This design was run with a modified .lib file in place of the original IHP SG13G2 PDK's. Gate delays, capacitances and power were changed (see the excerpt below), so these are not the results of the original IHP SG13G2. The PDK's .lef, .gds and wire RC files are unchanged.

===== src/rtl/weight_mem_pkg.sv =====
// Shared constants for the weight RAM write path: byte width and FSM state encoding.
package weight_mem_pkg;

  localparam int BYTE_W = 8;

  localparam logic [1:0] ST_IDLE  = 2'd0;
  localparam logic [1:0] ST_LOAD  = 2'd1;
  localparam logic [1:0] ST_FLUSH = 2'd2;
  localparam logic [1:0] ST_DONE  = 2'd3;

  typedef enum logic [1:0] {
    IDLE  = ST_IDLE,
    LOAD  = ST_LOAD,
    FLUSH = ST_FLUSH,
    DONE  = ST_DONE
  } state_t;

endpackage


===== src/rtl/weight_mem_writer_byte_packer.sv =====
// Little-endian byte packer: byte k of a word lands in bits [8k+7:8k].
// word_next is the word including the byte being pushed, so a full or final word can be latched on that same edge.
module byte_packer
  import weight_mem_pkg::*;
#(
  parameter int DATA_WIDTH = 32
) (
  input  logic                  clk,
  input  logic                  rst_n,
  input  logic                  clr,
  input  logic                  push,
  input  logic                  last,
  input  logic [BYTE_W-1:0]     data,
  output logic [DATA_WIDTH-1:0] word_next,
  output logic                  word_full
);

  localparam int LANES = DATA_WIDTH / BYTE_W;
  localparam int LW    = (LANES > 1) ? $clog2(LANES) : 1;

  logic [LW-1:0]         lane;
  logic [DATA_WIDTH-1:0] word_q;

  always_comb begin
    word_next = word_q;
    word_next[lane*BYTE_W +: BYTE_W] = data;
  end

  assign word_full = push && (lane == LW'(LANES - 1));

  // Register is zeroed after every emitted word so a flushed partial word has zero upper lanes.
  always_ff @(posedge clk or negedge rst_n) begin
    if (!rst_n) begin
      lane   <= '0;
      word_q <= '0;
    end else if (clr) begin
      lane   <= '0;
      word_q <= '0;
    end else if (push) begin
      if (word_full || last) begin
        lane   <= '0;
        word_q <= '0;
      end else begin
        lane   <= lane + 1'b1;
        word_q <= word_next;
      end
    end
  end

endmodule


===== src/rtl/weight_mem_writer.sv =====
// Streams int8 weight bytes into a weight RAM, one packed word per address starting at 0.
//   state | meaning
//   IDLE  | waiting for start after reset
//   LOAD  | accepting bytes, writing each completed word
//   FLUSH | writing the zero-padded final partial word
//   DONE  | load complete; count and overflow held until next start
module weight_mem_writer
  import weight_mem_pkg::*;
#(
  parameter int ADDR_WIDTH = 4,
  parameter int DATA_WIDTH = 32
) (
  input  logic                  clk,
  input  logic                  rst_n,
  input  logic                  start,
  input  logic                  in_valid,
  output logic                  in_ready,
  input  logic [BYTE_W-1:0]     in_data,
  input  logic                  in_last,
  output logic                  mem_en,
  output logic [ADDR_WIDTH-1:0] mem_addr,
  output logic [DATA_WIDTH-1:0] mem_data,
  output logic                  busy,
  output logic                  done,
  output logic                  overflow,
  output logic [ADDR_WIDTH:0]   word_count
);

  localparam logic [ADDR_WIDTH:0] DEPTH = {1'b1, {ADDR_WIDTH{1'b0}}};

  state_t                state, state_nxt;
  logic [ADDR_WIDTH-1:0] addr;
  logic [DATA_WIDTH-1:0] word_next;
  logic                  word_full;
  logic                  accept;
  logic                  mem_full;
  logic                  write_fire;
  logic                  load_entry;

  assign in_ready   = (state == LOAD);
  assign accept     = in_valid && (state == LOAD);
  assign mem_full   = (word_count == DEPTH);
  assign write_fire = accept && !mem_full && (word_full || in_last);
  assign load_entry = start && ((state == IDLE) || (state == DONE));

  byte_packer #(
    .DATA_WIDTH (DATA_WIDTH)
  ) u_packer (
    .clk       (clk),
    .rst_n     (rst_n),
    .clr       (load_entry),
    .push      (accept),
    .last      (in_last),
    .data      (in_data),
    .word_next (word_next),
    .word_full (word_full)
  );

  always_ff @(posedge clk or negedge rst_n) begin
    if (!rst_n) state <= IDLE;
    else        state <= state_nxt;
  end

  always_comb begin
    state_nxt = state;
    busy      = 1'b0;
    done      = 1'b0;
    case (state)
      IDLE: begin
        if (start) state_nxt = LOAD;
      end
      LOAD: begin
        busy = 1'b1;
        // Once memory is full the last byte has nothing left to flush.
        if (accept && in_last) state_nxt = (word_full || mem_full) ? DONE : FLUSH;
      end
      FLUSH: begin
        busy      = 1'b1;
        state_nxt = DONE;
      end
      DONE: begin
        done = 1'b1;
        if (start) state_nxt = LOAD;
      end
      default: state_nxt = IDLE;
    endcase
  end

  always_ff @(posedge clk or negedge rst_n) begin
    if (!rst_n) begin
      mem_en     <= 1'b0;
      mem_addr   <= '0;
      mem_data   <= '0;
      addr       <= '0;
      word_count <= '0;
      overflow   <= 1'b0;
    end else begin
      mem_en <= write_fire;
      if (load_entry) begin
        addr       <= '0;
        word_count <= '0;
        overflow   <= 1'b0;
      end else begin
        if (write_fire) begin
          mem_addr   <= addr;
          mem_data   <= word_next;
          addr       <= addr + 1'b1;
          word_count <= word_count + 1'b1;
        end
        if (accept && mem_full) overflow <= 1'b1;
      end
    end
  end

endmodule


===== config.mk =====
export PLATFORM = ihp-sg13g2
export DESIGN_NAME = weight_mem_writer
export DESIGN_NICKNAME = d
export VERILOG_FILES = /design/src/rtl/weight_mem_pkg.sv /design/src/rtl/weight_mem_writer_byte_packer.sv /design/src/rtl/weight_mem_writer.sv
export SDC_FILE = /design/constraint.sdc
export NUM_CORES = 1
export LEC_CHECK = 0
export ABC_AREA = 1
export BUFFER_PORTS_ARGS = -buffer_cell sg13g2_buf_2
export CAP_MARGIN = 20
export CORE_ASPECT_RATIO = 0.75
export CORE_MARGIN = 25
export CORE_UTILIZATION = 25
export DETAILED_ROUTE_END_ITERATION = 16
export GPL_TIMING_DRIVEN = 0
export LIB_FILES = /design/modified/sg13g2_stdcell_typ_1p20V_25C.lib
export PLACE_DENSITY = 0.4
export SETUP_SLACK_MARGIN = 0.15
export SYNTH_ARGS = -nofsm -noshare
export SYNTH_HDL_FRONTEND = slang
export SYNTH_HIERARCHICAL = 1
export SYNTH_SLANG_ARGS = --single-unit

===== constraint.sdc =====
create_clock -name clk -period 1.2 [get_ports clk]
set_clock_uncertainty 0.2 [all_clocks]
set_input_delay 0.12 -clock clk [delete_from_list [all_inputs] [get_ports clk]]
set_output_delay 0.12 -clock clk [all_outputs]
set_load 0.1 [all_outputs]

===== ihp-sg13g2_excerpts/config.mk =====
# Some lines of ihp-sg13g2/config.mk
# The design's config.mk overrides what is set with ?=.
export DONT_USE_CELLS += \
sg13g2_lgcp_1 \
sg13g2_sighold \
sg13g2_slgcp_1 \
sg13g2_dfrbp_2
export CORE_MARGIN ?= 17.5
export PLACE_DENSITY ?= 0.65
export MIN_ROUTING_LAYER    ?= Metal2
export MAX_ROUTING_LAYER    ?= Metal5

===== ihp-sg13g2_excerpts/tech.lef =====
# Some lines of ihp-sg13g2/lef/sg13g2_tech.lef
LAYER Metal1
  TYPE ROUTING ;
  DIRECTION HORIZONTAL ;
  PITCH 0.42 ;
  WIDTH 0.16 ;
END Metal1
LAYER Metal2
  TYPE ROUTING ;
  DIRECTION VERTICAL ;
  PITCH 0.48 ;
  WIDTH 0.20 ;
END Metal2
LAYER Metal3
  TYPE ROUTING ;
  DIRECTION HORIZONTAL ;
  PITCH 0.42 ;
  WIDTH 0.20 ;
END Metal3
LAYER Metal4
  TYPE ROUTING ;
  DIRECTION VERTICAL ;
  PITCH 0.48 ;
  WIDTH 0.20 ;
END Metal4
LAYER Metal5
  TYPE ROUTING ;
  DIRECTION HORIZONTAL ;
  PITCH 0.42 ;
  WIDTH 0.20 ;
END Metal5
# Some lines of ihp-sg13g2/lef/sg13g2_stdcell.lef
SITE CoreSite
  CLASS CORE ;
  SIZE 0.48 BY 3.78 ;
END CoreSite

===== ihp-sg13g2_excerpts/setRC.tcl =====
# Some lines of ihp-sg13g2/setRC.tcl
# Resistance in kohm and capacitance in pF, per um of wire. Final timing uses extracted values instead.
set_layer_rc -layer Metal2 -resistance 2.53519E-03 -capacitance 1.69121E-04
set_layer_rc -layer Metal3 -resistance 1.54329E-03 -capacitance 1.82832E-04
set_layer_rc -layer Metal4 -resistance 6.31424E-04 -capacitance 1.66454E-04
set_layer_rc -layer Metal5 -resistance 6.84051E-04 -capacitance 8.57431E-05
set_wire_rc -signal -resistance 2.07259E-03 -capacitance 1.73072E-04
set_wire_rc -clock -resistance 2.48603E-03 -capacitance 1.44812E-04

===== ihp-sg13g2_excerpts/modified/cells.lib =====
/* modified .lib: these are not the original PDK's values */
/* An excerpt, not the whole library; the values are the modified ones that the flow read. It holds,
   for a selection of cell families, the type with the most instances after synthesis of the first
   run. It also covers part of the worst setup path after synthesis of the first run. Some of that
   path's arcs have their delay table, with only the index points near the path's slews and loads.
   Further tables are examples, with their first few index points only. Other cells, attributes and
   tables are omitted. */
/* /design/modified/sg13g2_stdcell_typ_1p20V_25C.lib (modified) */
library (sg13g2_stdcell_typ_1p20V_25C) {
  delay_model : table_lookup;
  capacitive_load_unit (1,pf);
  leakage_power_unit : "1pW";
  time_unit : "1ns";
  voltage_unit : "1V";
  input_threshold_pct_fall : 50;
  input_threshold_pct_rise : 50;
  nom_voltage : 1.2;
  output_threshold_pct_fall : 50;
  output_threshold_pct_rise : 50;
  slew_lower_threshold_pct_fall : 20;
  slew_lower_threshold_pct_rise : 20;
  slew_upper_threshold_pct_fall : 80;
  slew_upper_threshold_pct_rise : 80;
  power_lut_template (POWER_7x7ds1) {
    variable_1 : input_transition_time;
    variable_2 : total_output_net_capacitance;
  }
  lu_table_template (TIMING_DELAY_7x7ds1) {
    variable_1 : input_net_transition;
    variable_2 : total_output_net_capacitance;
  }
  power_lut_template (passive_POWER_7x1ds1) {
    variable_1 : input_transition_time;
  }
  cell (sg13g2_buf_8) {
    area : 23.5872;
    cell_leakage_power : 1149.87;
    pin (X) {
      direction : "output";
      function : "A";
      timing () {
        related_pin : "A";
        timing_sense : positive_unate;
        timing_type : combinational;
        cell_rise (TIMING_DELAY_7x7ds1) {
          index_1 ("0.0186, 0.0966, 0.174");
          index_2 ("0.001, 0.1872, 0.312");
          values ( \
            "0.049166, 0.113266, 0.151869", \
            "0.0824371, 0.147572, 0.186043", \
            "0.104083, 0.170945, 0.209334" \
          );
        }
      }
      internal_power () {
        related_pin : "A";
        rise_power (POWER_7x7ds1) {
          index_1 ("0.0186, 0.0966, 0.174");
          index_2 ("0.001, 0.1872");
          values ( \
            "0.031001, 0.0345466", \
            "0.0303904, 0.0328437", \
            "0.030772, 0.0323303" \
          );
        }
      }
    }
    pin (A) {
      direction : "input";
      capacitance : 0.0113925;
      rise_capacitance : 0.0115828;
      fall_capacitance : 0.0112022;
    }
  }
  cell (sg13g2_dfrbpq_1) {
    area : 48.9888;
    cell_leakage_power : 566.673;
    pin (Q) {
      direction : "output";
      function : "IQ";
      timing () {
        related_pin : "CLK";
        timing_sense : non_unate;
        timing_type : rising_edge;
        cell_rise (TIMING_DELAY_7x7ds1) {
          index_1 ("0.0186, 0.0966, 0.174");
          index_2 ("0.001, 0.0234, 0.039");
          values ( \
            "0.103166, 0.146227, 0.174816", \
            "0.127963, 0.171403, 0.200068", \
            "0.144904, 0.188265, 0.216923" \
          );
        }
      }
    }
    pin (CLK) {
      direction : "input";
      capacitance : 0.00315744;
      rise_capacitance : 0.00338506;
      fall_capacitance : 0.00289187;
      internal_power () {
        rise_power (passive_POWER_7x1ds1) {
          index_1 ("0.0186, 0.0966");
          values ( \
            "0.00640714, 0.00618309" \
          );
        }
      }
    }
    pin (D) {
      direction : "input";
      capacitance : 0.00161837;
      rise_capacitance : 0.00160686;
      fall_capacitance : 0.00162988;
    }
    pin (RESET_B) {
      direction : "input";
      capacitance : 0.00579879;
      rise_capacitance : 0.00581011;
      fall_capacitance : 0.00578935;
    }
    ff (IQ,IQN) {
      clear : "RESET_B'";
      clocked_on : "CLK";
      next_state : "D";
    }
  }
  cell (sg13g2_inv_1) {
    area : 5.4432;
    cell_leakage_power : 103.325;
    pin (Y) {
      direction : "output";
      function : "!(A)";
      timing () {
        related_pin : "A";
        timing_sense : negative_unate;
        timing_type : combinational;
        cell_rise (TIMING_DELAY_7x7ds1) {
          index_1 ("0.0186, 0.0966, 0.174");
          index_2 ("0.001, 0.0234, 0.039");
          values ( \
            "0.0156292, 0.0645216, 0.0973841", \
            "0.0302734, 0.096808, 0.13098", \
            "0.0375891, 0.122383, 0.16054" \
          );
        }
      }
    }
    pin (A) {
      direction : "input";
      capacitance : 0.00355564;
      rise_capacitance : 0.00361981;
      fall_capacitance : 0.00349148;
    }
  }
  cell (sg13g2_nand2_1) {
    area : 7.2576;
    cell_leakage_power : 80.4331;
    pin (Y) {
      direction : "output";
      function : "!(A*B)";
      timing () {
        related_pin : "A";
        timing_sense : negative_unate;
        timing_type : combinational;
        cell_rise (TIMING_DELAY_7x7ds1) {
          index_1 ("0.0186, 0.0966, 0.174");
          index_2 ("0.001, 0.0234");
          values ( \
            "0.0149939, 0.0573278", \
            "0.0288457, 0.0854786", \
            "0.0357583, 0.107783" \
          );
        }
      }
      internal_power () {
        related_pin : "B";
        rise_power (POWER_7x7ds1) {
          index_1 ("0.0186, 0.0966, 0.174");
          index_2 ("0.001, 0.0234, 0.039");
          values ( \
            "0.00120843, 0.00129983, 0.00128454", \
            "0.00111393, 0.0012155, 0.00121872", \
            "0.001186, 0.0011773, 0.00120029" \
          );
        }
      }
    }
    pin (A) {
      direction : "input";
      capacitance : 0.00300137;
      rise_capacitance : 0.00304475;
      fall_capacitance : 0.00295799;
    }
    pin (B) {
      direction : "input";
      capacitance : 0.00309724;
      rise_capacitance : 0.00321987;
      fall_capacitance : 0.00297461;
    }
  }
  cell (sg13g2_nand2b_1) {
    area : 9.072;
    pin (Y) {
      direction : "output";
      function : "!(!A_N*B)";
      timing () {
        related_pin : "B";
        timing_sense : negative_unate;
        timing_type : combinational;
        cell_fall (TIMING_DELAY_7x7ds1) {
          index_1 ("0.0186, 0.0966");
          index_2 ("0.001, 0.0234");
          values ( \
            "0.0249846, 0.087454", \
            "0.0403716, 0.110858" \
          );
        }
      }
    }
    pin (A_N) {
      direction : "input";
      capacitance : 0.00233187;
      rise_capacitance : 0.00236298;
      fall_capacitance : 0.00230075;
    }
    pin (B) {
      direction : "input";
      capacitance : 0.00314638;
      rise_capacitance : 0.00326946;
      fall_capacitance : 0.00302332;
    }
  }
  cell (sg13g2_nand3b_1) {
    area : 12.7008;
    pin (Y) {
      direction : "output";
      function : "!(!A_N*B*C)";
      timing () {
        related_pin : "C";
        timing_sense : negative_unate;
        timing_type : combinational;
        cell_fall (TIMING_DELAY_7x7ds1) {
          index_1 ("0.6408, 1.263");
          index_2 ("0.001, 0.0234");
          values ( \
            "0.102992, 0.245819", \
            "0.128118, 0.322304" \
          );
        }
      }
    }
    pin (A_N) {
      direction : "input";
      capacitance : 0.00231146;
      rise_capacitance : 0.00234262;
      fall_capacitance : 0.00228029;
    }
    pin (B) {
      direction : "input";
      capacitance : 0.00309201;
      rise_capacitance : 0.00320194;
      fall_capacitance : 0.00298208;
    }
    pin (C) {
      direction : "input";
      capacitance : 0.00310943;
      rise_capacitance : 0.0032356;
      fall_capacitance : 0.00298327;
    }
  }
  cell (sg13g2_nor2_1) {
    area : 7.2576;
    cell_leakage_power : 77.9481;
    pin (Y) {
      direction : "output";
      function : "!(A+B)";
    }
    pin (A) {
      direction : "input";
      capacitance : 0.0035576;
      rise_capacitance : 0.00352425;
      fall_capacitance : 0.00359094;
    }
    pin (B) {
      direction : "input";
      capacitance : 0.0034153;
      rise_capacitance : 0.00350154;
      fall_capacitance : 0.00332905;
    }
  }
  cell (sg13g2_nor2b_1) {
    area : 9.072;
    pin (Y) {
      direction : "output";
      function : "!(A+!B_N)";
      timing () {
        related_pin : "B_N";
        timing_sense : positive_unate;
        timing_type : combinational;
        cell_rise (TIMING_DELAY_7x7ds1) {
          index_1 ("0.0186, 0.0966");
          index_2 ("0.0648, 0.108");
          values ( \
            "0.344262, 0.538149", \
            "0.370948, 0.564813" \
          );
        }
      }
    }
    pin (A) {
      direction : "input";
      capacitance : 0.00342047;
      rise_capacitance : 0.00350693;
      fall_capacitance : 0.00333401;
    }
    pin (B_N) {
      direction : "input";
      capacitance : 0.00265114;
      rise_capacitance : 0.00268647;
      fall_capacitance : 0.00261582;
    }
  }
  cell (sg13g2_xnor2_1) {
    area : 14.5152;
    cell_leakage_power : 319.418;
    pin (Y) {
      direction : "output";
      function : "!(A^B)";
      timing () {
        related_pin : "A";
        timing_sense : non_unate;
        timing_type : combinational;
        cell_rise (TIMING_DELAY_7x7ds1) {
          index_1 ("0.0186, 0.0966, 0.174");
          index_2 ("0.001, 0.0234");
          values ( \
            "0.0429729, 0.147268", \
            "0.0647309, 0.172681", \
            "0.0782473, 0.19463" \
          );
        }
      }
    }
    pin (A) {
      direction : "input";
      capacitance : 0.00590288;
      rise_capacitance : 0.00593773;
      fall_capacitance : 0.00586803;
    }
    pin (B) {
      direction : "input";
      capacitance : 0.00534273;
      rise_capacitance : 0.00536509;
      fall_capacitance : 0.00532036;
    }
  }
}

(results with the modified .lib)
Use of the excerpt's cells after synthesis of the first run.
Instances and area: nand2_1 (count 296, area 2148.2 um^2); dfrbpq_1 (count 83, area 4066.1 um^2); inv_1 (count 13, area 70.8 um^2); buf_8 (count 9, area 212.3 um^2); nor2_1 (count 5, area 36.3 um^2); xnor2_1 (count 4, area 58.1 um^2); nand2b_1 (count 3, area 27.2 um^2); nor2b_1 (count 2, area 18.1 um^2); nand3b_1 (count 1, area 12.7 um^2); types not in the excerpt (10) (count 88, area 887.2 um^2); total (count 504, area 7537.0 um^2).

Slew, load and delay along the worst setup path after synthesis of the first run. No wires, ideal clock.

Path type: register to register. Launch clock arrival: 0.0000 ns.

Arcs: dfrbpq_1 (arc CLK to Q, edge in and out rise to rise, slew at the input 0.0000 ns, load 0.0145 pF, cell delay 0.1232 ns); nor2b_1 (arc B_N to Y, edge in and out rise to rise, slew at the input 0.0456 ns, load 0.1063 pF, cell delay 0.5396 ns); nand3b_1 (arc C to Y, edge in and out rise to fall, slew at the input 0.6815 ns, load 0.0030 pF, cell delay 0.1174 ns); nand2_1 (arc A to Y, edge in and out fall to rise, slew at the input 0.0767 ns, load 0.0033 pF, cell delay 0.0307 ns); nand2b_1 (arc B to Y, edge in and out rise to fall, slew at the input 0.0235 ns, load 0.0016 pF, cell delay 0.0277 ns).

Arrival: 0.8386 ns. Data required time: 0.9230 ns. Slack: 0.0843 ns.

(results with the modified .lib)
==> results.md, run 1 <==
- The total power density per cell area is 930 nW/um2.
- The cell with the most instances on the worst path is buf_2.
- The detail-routed net length per standard cell is 25.8 um.
- The critical path goes through xnor2_1 > nand2_2 > buf_1 > buf_2 > buf_2 > buf_2 > buf_2 > buf_2 > buf_2 > buf_2 > buf_1 > buf_2 > nand3_1 > nand2_1.
- Setup repair after global routing could not meet its margin everywhere.
- The total inserted antenna cells is 0.
- The worst-case clock buffer depth is 2.
- The final-layout setup total negative slack is -0.667 ns.
- The final design instance area without fill is 12,000 um2.
- The checks that failed: hold timing, fanout limit, setup timing.
- The number of endpoints failing setup at the final stage is 30.
- The CTS clock-pin slew for the worst setup and hold paths is 0.03 ns.
- The hold violation count in the final report was 8.
- The via count of the first global-routing pass is 4,287.
- In this run the cell area measured after placement is 8360 um2.
- The worst supply voltage drop on vdd is 0.0116 V.
- Of the synthesized area, sequential elements account for 53.9%.
- In the synthesized netlist, the cells that appear most often are 296 x nand2_1, 83 x dfrbpq_1, 47 x nand3_1.
- The remaining antenna violation count is 0.
- The largest fanout on the critical path is 4.
- The number of antenna violations at the first check in global routing is 0.
- The H-tree depth is 4.
- The die extent in x is 250 um.
- The leading register cell type out of synthesis is dfrbpq_1.
- The flow ran to the end, but the final reports show violations.
- The first global-routing pass estimated 29,700 um of wire.
- The overall global routing resource usage is 5.24%.
- The count of max-cap constraint violations is 0.
- The cell with the largest stage delay on the worst path is dfrbpq_2.
- Detailed placement ended at an HPWL of 13,500 um.
- The starting utilization of the core area is 25.6%.
- In this run the mean area of a mapped cell was 15.0 um2.
- Synthesis instantiated 19 different standard cells from the library.
- At the pin with the least slew margin, the transition time is 0.249 ns.
- The area occupied by multi-input gates is 3310 um2.
- Across all layers, the routed design uses 3,855 vias.
- The global route total overflow is 0.
- The tightest slew margin relative to the limit is 90.1%.
- The net count after synthesis is 517.
- The fill cell instance count of the final layout is 1,863.
- The max-fanout violation count is 1.
- The area added between synthesis and finish is 59.4%.
- After detailed routing, the number of remaining DRC violations is 0.
- The number of warnings issued by yosys is 4.
- The tap cell count is 0.
- The first routing iteration left 161 violations.
- The placer's final routability congestion estimate is 0.511.
- The kind of cell adding the most delay to the critical path is buffers and inverters.
- Row generation in the floorplan step produced 39 rows.
- Yosys attributes the largest share of cell area to dfrbpq_1 54%, nand2_1 29%, nand3_1 5.7%.
- The CTS sink count is 83.
- After detailed routing, the number of vias per cell comes to 5.19.
- Data arrives at the worst endpoint at 1.27 ns.
- The I/O pin count is 59.
- Counting I/O delays and the setup requirement, the final critical path takes 1.25 ns.
- The clock reaches the later pin of the worst-skew pair after 0.30 ns.
- Summing all flip-flop and latch instances after layout gives 4070 um2.
- The gate count after technology mapping is 504.
- For this run, the top clock speed supported by timing is 0.801 GHz.
- The delay of the slowest cell on the worst path is 0.14 ns.
- The number of buffers and inverters on the critical path is 10.
- The cell sitting at the root of the clock tree is a buf_8.
- The post-synthesis cell area is 7540 um2.
- The total of flip-flops plus latches after synthesis is 83.
- STA classifies the critical path startpoint as a flip-flop.
- The share of layout cells above drive strength 1 is 36.3%.
- Input and output buffers added on the ports amount to 58.
- The CTS tree is built.
- The total wire length is 19,200 um.
- The class of the worst hold path is flip-flop to flip-flop.
- Of all cell types, the one taking the most synthesized area is dfrbpq_1.
- The floorplan step defined a die boundary enclosing 50,200 um2.
- Entering global routing, the biggest net connects 17 pins.
- For the worst setup path, the data required time is 1.22 ns.
- STA classifies the critical path endpoint as a flip-flop.
- The static leakage is 1130 nW.
- The die is 200 um tall.
- After layout, the worst setup slack is -0.0480 ns.
- By instance count, the leading cell after synthesis is nand2_1.
- Final hold analysis gives a worst-case slack of -0.0127 ns.
- Of the post-synthesis cell area, the dominant cell type holds 53.9%.
- The number of pins exceeding their max-slew limit in the final report was 0.
- The final layout contains 745 nets.
- The class of the most critical setup path is flip-flop to flip-flop.
- The final critical path takes up 104% of the cycle.
- The number of clock buffers inserted by TritonCTS is 17.
- The first-pass iteration count of the detailed router is 4.
- The total area inside the core boundary comes to 29,400 um2.
- The final total power is 11.2 mW.
==> flip-flops by register name (all words and copies together), names as in the netlist <==
signal           flops
u_packer/word_q     32
mem_data            32
state                2
mem_en               1
word_count           5
overflow             1
addr                 4
mem_addr             4
u_packer/lane        2
==> path summary, 6_finish.rpt <==
check / slack (ns) / cells past startpoint / to / startpoint
worst max-delay path: -0.05 / 14 / addr[1] / state[1]
worst min-delay path: -0.01 / 2 / u_packer/word_q[29] / u_packer/word_q[29]
worst max register to register: -0.05 / 14 / addr[1] / state[1]
worst min register to register: -0.01 / 2 / u_packer/word_q[29] / u_packer/word_q[29]
max in group asynchronous: 0.26 / 5 / mem_data[3] / rst_n
min in group asynchronous: 0.07 / 3 / mem_data[30] / rst_n
==> metal layers <==
layer / vias to the layer above / share of wire [%] / global-route usage [%] / routed length, um
Metal1: 2097 / - / - / -
Metal2: 1733 / 51 / 11.9 / 9790
Metal3: 25 / 48 / 9.31 / 9290
Metal4: 0 / 0.59 / 0 / 114
Metal5: - / 0 / 0 / 0
==> stage by stage <==
step | hold WS (ns) | setup slack [ns] | std cells | utilization (%)
after global routing | -0.0167 | -0.110 | 743 | 40.8
after global placement | -0.0194 | -0.341 | 562 | 27.4
after floorplan | -0.0256 | 0.146 | 504 | -
final | -0.0127 | -0.0480 | 743 | 40.8
after detailed placement | -0.0183 | -0.493 | 602 | 28.4
after CTS | -0.208 | 0.0563 | 733 | 38.3
==> layout make-up <==
type                            count  area share [%]
Multi-Input combinational cell    383            27.6
Clock buffer                       30            7.22
Inverter                           18            1.33
Sequential cell                    83            33.9
Buffer                             20            4.61
Timing Repair Buffer              209            25.4
==> placed cells by master, fill, tap and decap left out, drive strengths merged, types with 2 or more instances in the layout <==
| master | netlist | final |
|---|---|---|
| nor2 | 9 | 9 |
| dfrbpq | 83 | 83 |
| xnor2 | 4 | 4 |
| inv | 18 | 18 |
| nand2b | 3 | 3 |
| dlygate4sd3 | 0 | 70 |
| nand2 | 316 | 316 |
| nand3 | 47 | 47 |
| nor2b | 2 | 2 |
| buf | 20 | 189 |
==> logic make-up after synthesis <==
group	count (synthesis)	share of synthesized area [%]
buf+inv	38	6.21
flops	83	53.9
simple gates	378	38.9
xor+xnor	5	0.963
==> worst min-delay path, stage by stage, from the launching register on <==
cell and delay, ns:
dfrbpq_1 0.11, nand2_1 0.02, nand2_1 0.03
==> where the power goes <==
| group | internal, mW | total [mW] | switching, mW |
|---|---|---|---|
| clock network | 1.86 | 2.97 | 1.11 |
| registers | 2.69 | 2.94 | 0.256 |
| logic | 1.90 | 5.26 | 3.36 |
==> what timing repair did <==
item	in CTS	in global routing
gates cloned	0	0
hold endpoints to repair	75	6
pin swaps	12	11
setup buffers	31	10
setup endpoints to repair	83	85
resized for setup	109	99
hold buffers	70	1
Note: power is estimated with default switching activity, not from simulation.
==> run 2, diff against run 1 <==
--- a/config.mk
+++ b/config.mk
@@ -15,7 +15,6 @@
 export GPL_TIMING_DRIVEN = 0
 export LIB_FILES = /design/modified/sg13g2_stdcell_typ_1p20V_25C.lib
 export PLACE_DENSITY = 0.4
-export SETUP_SLACK_MARGIN = 0.15
 export SYNTH_ARGS = -nofsm -noshare
 export SYNTH_HDL_FRONTEND = slang
 export SYNTH_HIERARCHICAL = 1
(results with the modified .lib)
==> run 2 against run 1 <==
Net effect: the flow finishes with violations (hold timing, fanout limit); worst hold slack got worse by 0.050 ns; worst setup slack improved by 0.12 ns; global-route usage fell by 0.064 points; via count fell by 2.3%; non-clock buffer count fell by 21; utilization fell by 3.9 points; cell count fell by 2.8%; register-to-register slack improved by 0.12 ns; sequential share of layout area rose by 3.6 points; critical path type unchanged; largest power group unchanged.
==> results.md, run 2 (same netlist as run 1, synthesis figures left out) <==
- The run finished, with violations left.
- The final reports fail on hold timing, fanout limit.
- Across all hold checks on the routed design, the worst slack comes to -0.0629 ns.
- In this design, the largest share of critical-path delay is due to buffers and inverters.
- The CTS clock-pin slew for the worst setup and hold paths is 0.03 ns.
- The total wire length is 18,500 um.
- The area added between synthesis and finish is 44.2%.
- The area of the core region is 29,400 um2.
- The via count of the first global-routing pass is 4,261.
- The number of antenna violations at the first check in global routing was 0.
- The detail-routed net length per standard cell is 25.6 um.
- The cell chosen for the clock root is buf_8.
- For this design, the sink count on the clock tree is 83.
- The max-fanout violation count came to 1.
- The global-route wire length before repair is 29,000 um.
- The final total power is 10.3 mW.
- 0 antenna diodes ended up in the layout.
- Entering global routing, the biggest net connects 17 pins.
- The CTS tree is built.
- Setup violations remaining at the end of the flow were counted as 0.
- The wire length the detailed router placed on Metal2 is 9260 um.
- The number of port buffers is 58.
- The hold violation count in the final report is 9.
- The largest registers in the layout are mem_data: 32 flops, u_packer/word_q: 32 flops, word_count: 5 flops.
- The slowest stage of the critical path is the buf_1 cell.
- The maximum clock frequency is 0.884 GHz.
- The largest single stage delay on the critical path is 0.16 ns.
- The nature of the critical path endpoint is a flip-flop.
- Of all nets on the critical path, the largest fanout is 8.
- The floorplan has 39 rows.
- The worst path arrival time is 1.15 ns.
- Cells with a size suffix above 1 make up 22.7% of the layout.
- The library cell used most frequently in the layout, excluding fill and tap cells, is nand2_1.
- The count of max-cap constraint violations is 0.
- The critical path is of the flip-flop to flip-flop type.
- In this run the top signal layer used is Metal4.
- The total DRC errors in the routed layout is 0.
- The routed via count is 3,766.
- The initial detailed-routing violation count is 113.
- Setup repair after global routing left no endpoint under its margin.
- At the end of the flow, the number of nets in the layout was 724.
- No sink is reached through more buffers than the 2 on the longest clock path.
- The number of pins exceeding their max-slew limit in the final report is 0.
- By instance count, the cell type seen most on the critical path is nand2_1.
- The first TritonRoute pass finished after 4 iterations.
- The global route total overflow is 0.
- The vias per cell is 5.22.
- In the global route stage, overall resource usage came out at 5.18%.
- After legalization and detailed placement, the total HPWL measured 13,500 um.
- After filler insertion, the fill cell instance count of the layout stands at 1,934.
- The I/O pin count is 59.
- IR analysis of the VDD net gives a maximum drop of 0.0177 V.
- The design received a total of 0 well taps at floorplan.
- The tightest slew margin relative to the limit is 90.3%.
- In this run the vertical extent of the chip is 200 um.
- The congestion estimate from routability-driven global placement came to 0.512.
- The die covers 50,200 um2.
- In this run the horizontal extent of the chip is 250 um.
- The time the worst path needs with I/O delays and setup is 1.13 ns.
- The length of routed Metal4 wiring is 135 um.
- The detail route stage leaves a number of antenna-violating nets equal to 0.
- In the layout the commonest cells are 296 x nand2_1, 79 x dfrbpq_1, 77 x buf_2.
- The final worst-path cycle share is 94.3%.
- Summed over all cells, the static leakage comes to 1140 nW.
- The H-tree depth is 4.
- In this run the worst hold path is classified as input port to flip-flop.
- The number of clock buffers inserted by TritonCTS is 17.
- The routed design uses 9120 um of Metal3 wire.
- The nature of the critical path startpoint is a flip-flop.
- The utilization after layout is 36.9%.
- The count of buffer and inverter cells on the critical path is 4.
- The clock latency reported for the late side of the worst-skew pair is 0.30 ns.
- STA puts the critical path data required time at 1.22 ns.
- Traced cell by cell, the critical path runs through buf_8 > buf_1 > buf_4 > buf_1 > nand3_1 > nand2_1 > nand2_1 > nand2_1.
- The total power density per cell area is 949 nW/um2.
- At the pin with the least slew margin, the transition time is 0.242 ns.
- For this configuration, the core starts out at a cell density of 25.6%.
run 2: cell count changes in the layout (fill, tap and decap cells not counted), moves of 2 or more:
cell	delta
buf_8	-4
nand2_1	+81
buf_2	-8
buf_4	+9
inv_1	+2
nand2_2	-81
buf_1	-5
dlygate4sd3_1	+5
buf_16	-18
run 2: layout make-up:
type / instances / area, um2 / share of cell area (%)
multi-input combinational: 383 / 3010 / 27.7
sequential: 83 / 4070 / 37.5
clock buffer: 30 / 867 / 7.98
inverter: 18 / 125 / 1.15
timing repair buffer: 189 / 2440 / 22.4
buffer: 19 / 356 / 3.27
run 2: per-layer routing:
metal,vias up,GRT usage (%)
Metal1,2060,-
Metal5,-,0
Metal3,21,9.10
Metal4,0,0
Metal2,1685,11.9
run 2: worst paths after layout:
check	from	end	slack [ns]	depth (start not counted)
hold reg to reg	u_packer/word_q[20]	u_packer/word_q[20]	-0.01	2
setup / recovery	u_packer/lane[0]	mem_data[26]	0.07	8
hold / removal	in_valid	word_count[4]	-0.06	8
setup reg to reg	u_packer/lane[0]	mem_data[26]	0.07	8
max in group asynchronous	rst_n	state[0]	0.22	4
min in group asynchronous	rst_n	mem_data[28]	0.06	3
run 2: worst min-delay path: cells and delay by family:
family / cells / cell delay [ns]
buf+inv: 3 / 0.15
simple gates: 5 / 0.15
run 2: report_power, final:
part / switching (mW) / internal (mW) / total (mW)
clock network: 1.11 / 1.86 / 2.97
logic: 3.02 / 1.39 / 4.41
registers: 0.254 / 2.69 / 2.94
total: 4.39 / 5.93 / 10.3
run 2: repair_timing:
| item | CTS | global route |
|---|---|---|
| setup buffers | 16 | 3 |
| cloned | 0 | 0 |
| setup endpoints to repair | 80 | 66 |
| pin swaps | 3 | 5 |
| endpoints found under the hold margin | 86 | 2 |
| hold buffers | 74 | 1 |
| gates resized for setup | 41 | 19 |
run 2: through the flow:
step | cells | instance area [um2] | worst slack [ns] | hold WS (ns) | TNS, ns
floorplan | 504 | 7540 | 0.0843 | -0.0256 | 0
global placement | 562 | 8060 | -0.350 | -0.0195 | -28.92
detailed placement | 601 | 8350 | -0.501 | -0.0181 | -26.73
CTS | 721 | 10700 | 0.0112 | -0.156 | 0
global route | 722 | 10900 | 0.00473 | -0.0415 | 0
finish | 722 | 10900 | 0.0690 | -0.0629 | 0
==> run 3, diff against run 2 <==
==> constraint.sdc (replaced) <==
create_clock -name clk -period 1.3 [get_ports clk]
set_clock_uncertainty 0.2 [all_clocks]
set_input_delay 0.13 -clock clk [delete_from_list [all_inputs] [get_ports clk]]
set_output_delay 0.13 -clock clk [all_outputs]
set_load 0.1 [all_outputs]
(results with the modified .lib)
==> run 3 against run 2 <==
Net effect: the flow still finishes with violations (hold timing, fanout limit); maximum frequency fell by 6.8%; count of clock-buffer cells in the layout did not move; first-iteration DRC count rose by 8.0%; non-clock buffer count fell by 7; wire length fell by 1.1%; cell count fell by 0.97%; largest power group unchanged; highest routed layer unchanged.
==> results.md, run 3 (same netlist as run 1, synthesis figures left out) <==
- The clock drives 83 sinks.
- The total power density per cell area is 874 nW/um2.
- The number of antenna violations at the first check in global routing came to 0.
- Dividing the detail-routed via count by the number of cells gives 5.22.
- The tap cell count is 0.
- The clock latency reported for the late side of the worst-skew pair is 0.30 ns.
- The final reports fail on hold timing, fanout limit.
- At the end of routability-driven placement, the weighted congestion stood at 0.512.
- The finished layout holds 715 standard cells, fillers aside.
- The first-pass iteration count of the detailed router is 4.
- The final worst-path cycle share is 93.3%.
- The global-route wire length before repair is 28,800 um.
- The largest fanout on the critical path is 8.
- The class of the worst hold path is flip-flop to flip-flop.
- Setup total negative slack on the finished layout was measured at 0 ns.
- The final total power is 9.36 mW.
- At the end of the flow, the number of nets in the layout was 717.
- The number of endpoints failing setup at the final stage is 0.
- Clock-pin slew was measured on the worst setup and hold paths at 0.03 ns.
- Compared with the post-synthesis result, the final layout area differs by 42.1%.
- The max-fanout violation count is 1.
- The overall global routing resource usage is 5.12%.
- Per report_power, the combinational group accounts for 41.8% of the total.
- The worst setup timing slack at the placement stage is -0.401 ns.
- The library cell used most frequently in the layout, excluding fill and tap cells, is nand2_1.
- Once detail routing completed, the nets flagged for antenna violations numbered 0.
- The floorplan step set the die height to 200 um.
- The length of routed Metal4 wiring is 27 um.
- The cell chosen for the clock root is buf_8.
- TritonCTS built the clock tree.
- The nature of the critical path endpoint is a flip-flop.
- The longest clock path from root to sink contains 2 buffers.
- The initial detailed-routing violation count is 122.
- 59 I/O pins were placed.
- The total DRC errors in the routed layout is 0.
- The worst pin sits at a relative slew slack of 90.3%.
- Summing all placed instances gives a cell area of 8350 um2.
- The required time of the worst setup path is 1.32 ns.
- Once the floorplan was initialized, standard cells occupied 25.6% of the core.
- The slew at the pin closest to its max-slew limit is 0.243 ns.
- The nature of the critical path startpoint is a flip-flop.
- The floorplan step defined a die boundary enclosing 50,200 um2.
- VDD sags by at most 0.0161 V.
- The final design instance area without fill is 10,700 um2.
- The wire length on Metal3 is 9150 um.
- Dividing the detail-routed wire length by the instance count gives 25.6 um.
- The count of max-cap constraint violations is 0.
- The sequential cell area in the final layout is 4070 um2.
- The H-tree depth is 4.
- The worst path arrival time is 1.23 ns.
- The class of the most critical setup path is flip-flop to flip-flop.
- The number of clock buffers inserted by TritonCTS is 17.
- Final hold analysis gives a worst-case slack of -0.00662 ns.
- The worst path in the final design needs a cycle of 1.21 ns, including I/O delays and setup.
- The share of total power consumed by net switching is 42.7%.
- The region available for standard cell placement spans 29,400 um2.
- The net switching power is 4.00 mW.
- The maximum number of pins on one net before global-route repair is 17.
- In this run the static leakage power is 1140 nW.
- The hold violation count in the final report is 6.
- The worst-case setup margin in the final layout is 0.0865 ns.
- The area occupied by multi-input gates is 3010 um2.
- In the final layout, the share of cells above drive strength 1 is 22.1%.
- The estimated wirelength of the detail-placed design is 13,500 um.
- The top cell types in the final layout, fill and taps aside, are 296 x nand2_1, 81 x dfrbpq_1, 79 x buf_2, 79 x dlygate4sd3_1, 47 x nand3_1.
- The largest registers in the layout are mem_data: 32 flops, u_packer/word_q: 32 flops, word_count: 5 flops.
- The flow ran to the end, but the final reports show violations.
- The internal power of the cells is 5.36 mW.
- The via count of the first global-routing pass is 4,226.
- In this run the core area contains 39 standard-cell rows.
- The share of total power dissipated in the clock network is 29.2%.
- The number of port buffers is 58.
- Setup repair after global routing could not meet its margin everywhere.
- The routed via count is 3,735.
- The fill cell instance count of the final layout is 1,951.
- In the final routing, the length of wire on Metal2 measures 9140 um.
- The number of pins exceeding their max-slew limit in the final report is 0.
- The utilization after layout is 36.4%.
- The routed design has 18,300 um of wire.
- The total inserted antenna cells is 0.
- The maximum clock frequency is 0.824 GHz.
- The die extent in x is 250 um.
- The sequential share of power is 29.0%.
- The number of cells in the design after placement is 601.
- The global route total overflow is 0.
==> run 3: cell types whose count changed in the layout (fill, tap and decap cells not counted), sizes merged <==
cell,before,now
buf,163,151
dlygate4sd3,75,79
dlygate4sd2,0,1
==> run 3: worst paths after layout <==
| check | slack (ns) | from | depth (start not counted) | end |
|---|---|---|---|---|
| min in group asynchronous | 0.24 | rst_n | 3 | u_packer/word_q[17] |
| max in group asynchronous | 0.13 | rst_n | 5 | u_packer/word_q[27] |
| setup / recovery | 0.09 | state[1] | 13 | u_packer/word_q[23] |
| hold / removal | -0.007 | u_packer/word_q[19] | 2 | u_packer/word_q[19] |
| hold reg to reg | -0.007 | u_packer/word_q[19] | 2 | u_packer/word_q[19] |
| setup reg to reg | 0.09 | state[1] | 13 | u_packer/word_q[23] |
==> run 3: cell type report <==
type	instances	share of cell area, %
sequential	83	38.0
multi-input combinational	383	28.1
inverter	18	1.15
clock buffer	30	8.10
buffer	20	3.39
timing repair buffer	181	21.3
==> run 3: timing repair <==
action                                  in CTS  in global routing
setup buffers                                3                  2
endpoints found under the setup margin      75                 64
gates resized for setup                     28                 14
hold buffers                                78                  2
pin swaps                                    2                  3
hold endpoints to repair                    84                  1
==> run 3: power groups by stage <==
stage | clock [mW] | combinational [mW] | sequential (mW)
detailed placement | 0 | 3.31 | 2.75
CTS | 2.79 | 3.92 | 2.71
floorplan | 0 | 1.18 | 3.96
finish | 2.73 | 3.91 | 2.72
global placement | 0 | 3.20 | 2.74
global route | 2.90 | 4.23 | 2.77
==> run 3: worst max-delay path: stages, from the launching register on <==
cell and delay [ns]:
dfrbpq_2 0.13, xnor2_1 0.09, nand2_2 0.05, buf_8 0.08
buf_8 0.06, buf_8 0.07, inv_1 0.05, nor2_2 0.06
nand3_1 0.09, inv_4 0.06, buf_8 0.08, buf_8 0.08
nand2_2 0.03, nand2_1 0.02
==> run 3: routing by layer <==
| metal | vias to the layer above | track usage [%] | part of all wire (%) |
|---|---|---|---|
| Metal1 | 2043 | - | - |
| Metal2 | 1682 | 11.6 | 50 |
| Metal3 | 10 | 9.11 | 50 |
| Metal4 | 0 | 0 | 0.15 |
| Metal5 | - | 0 | 0 |
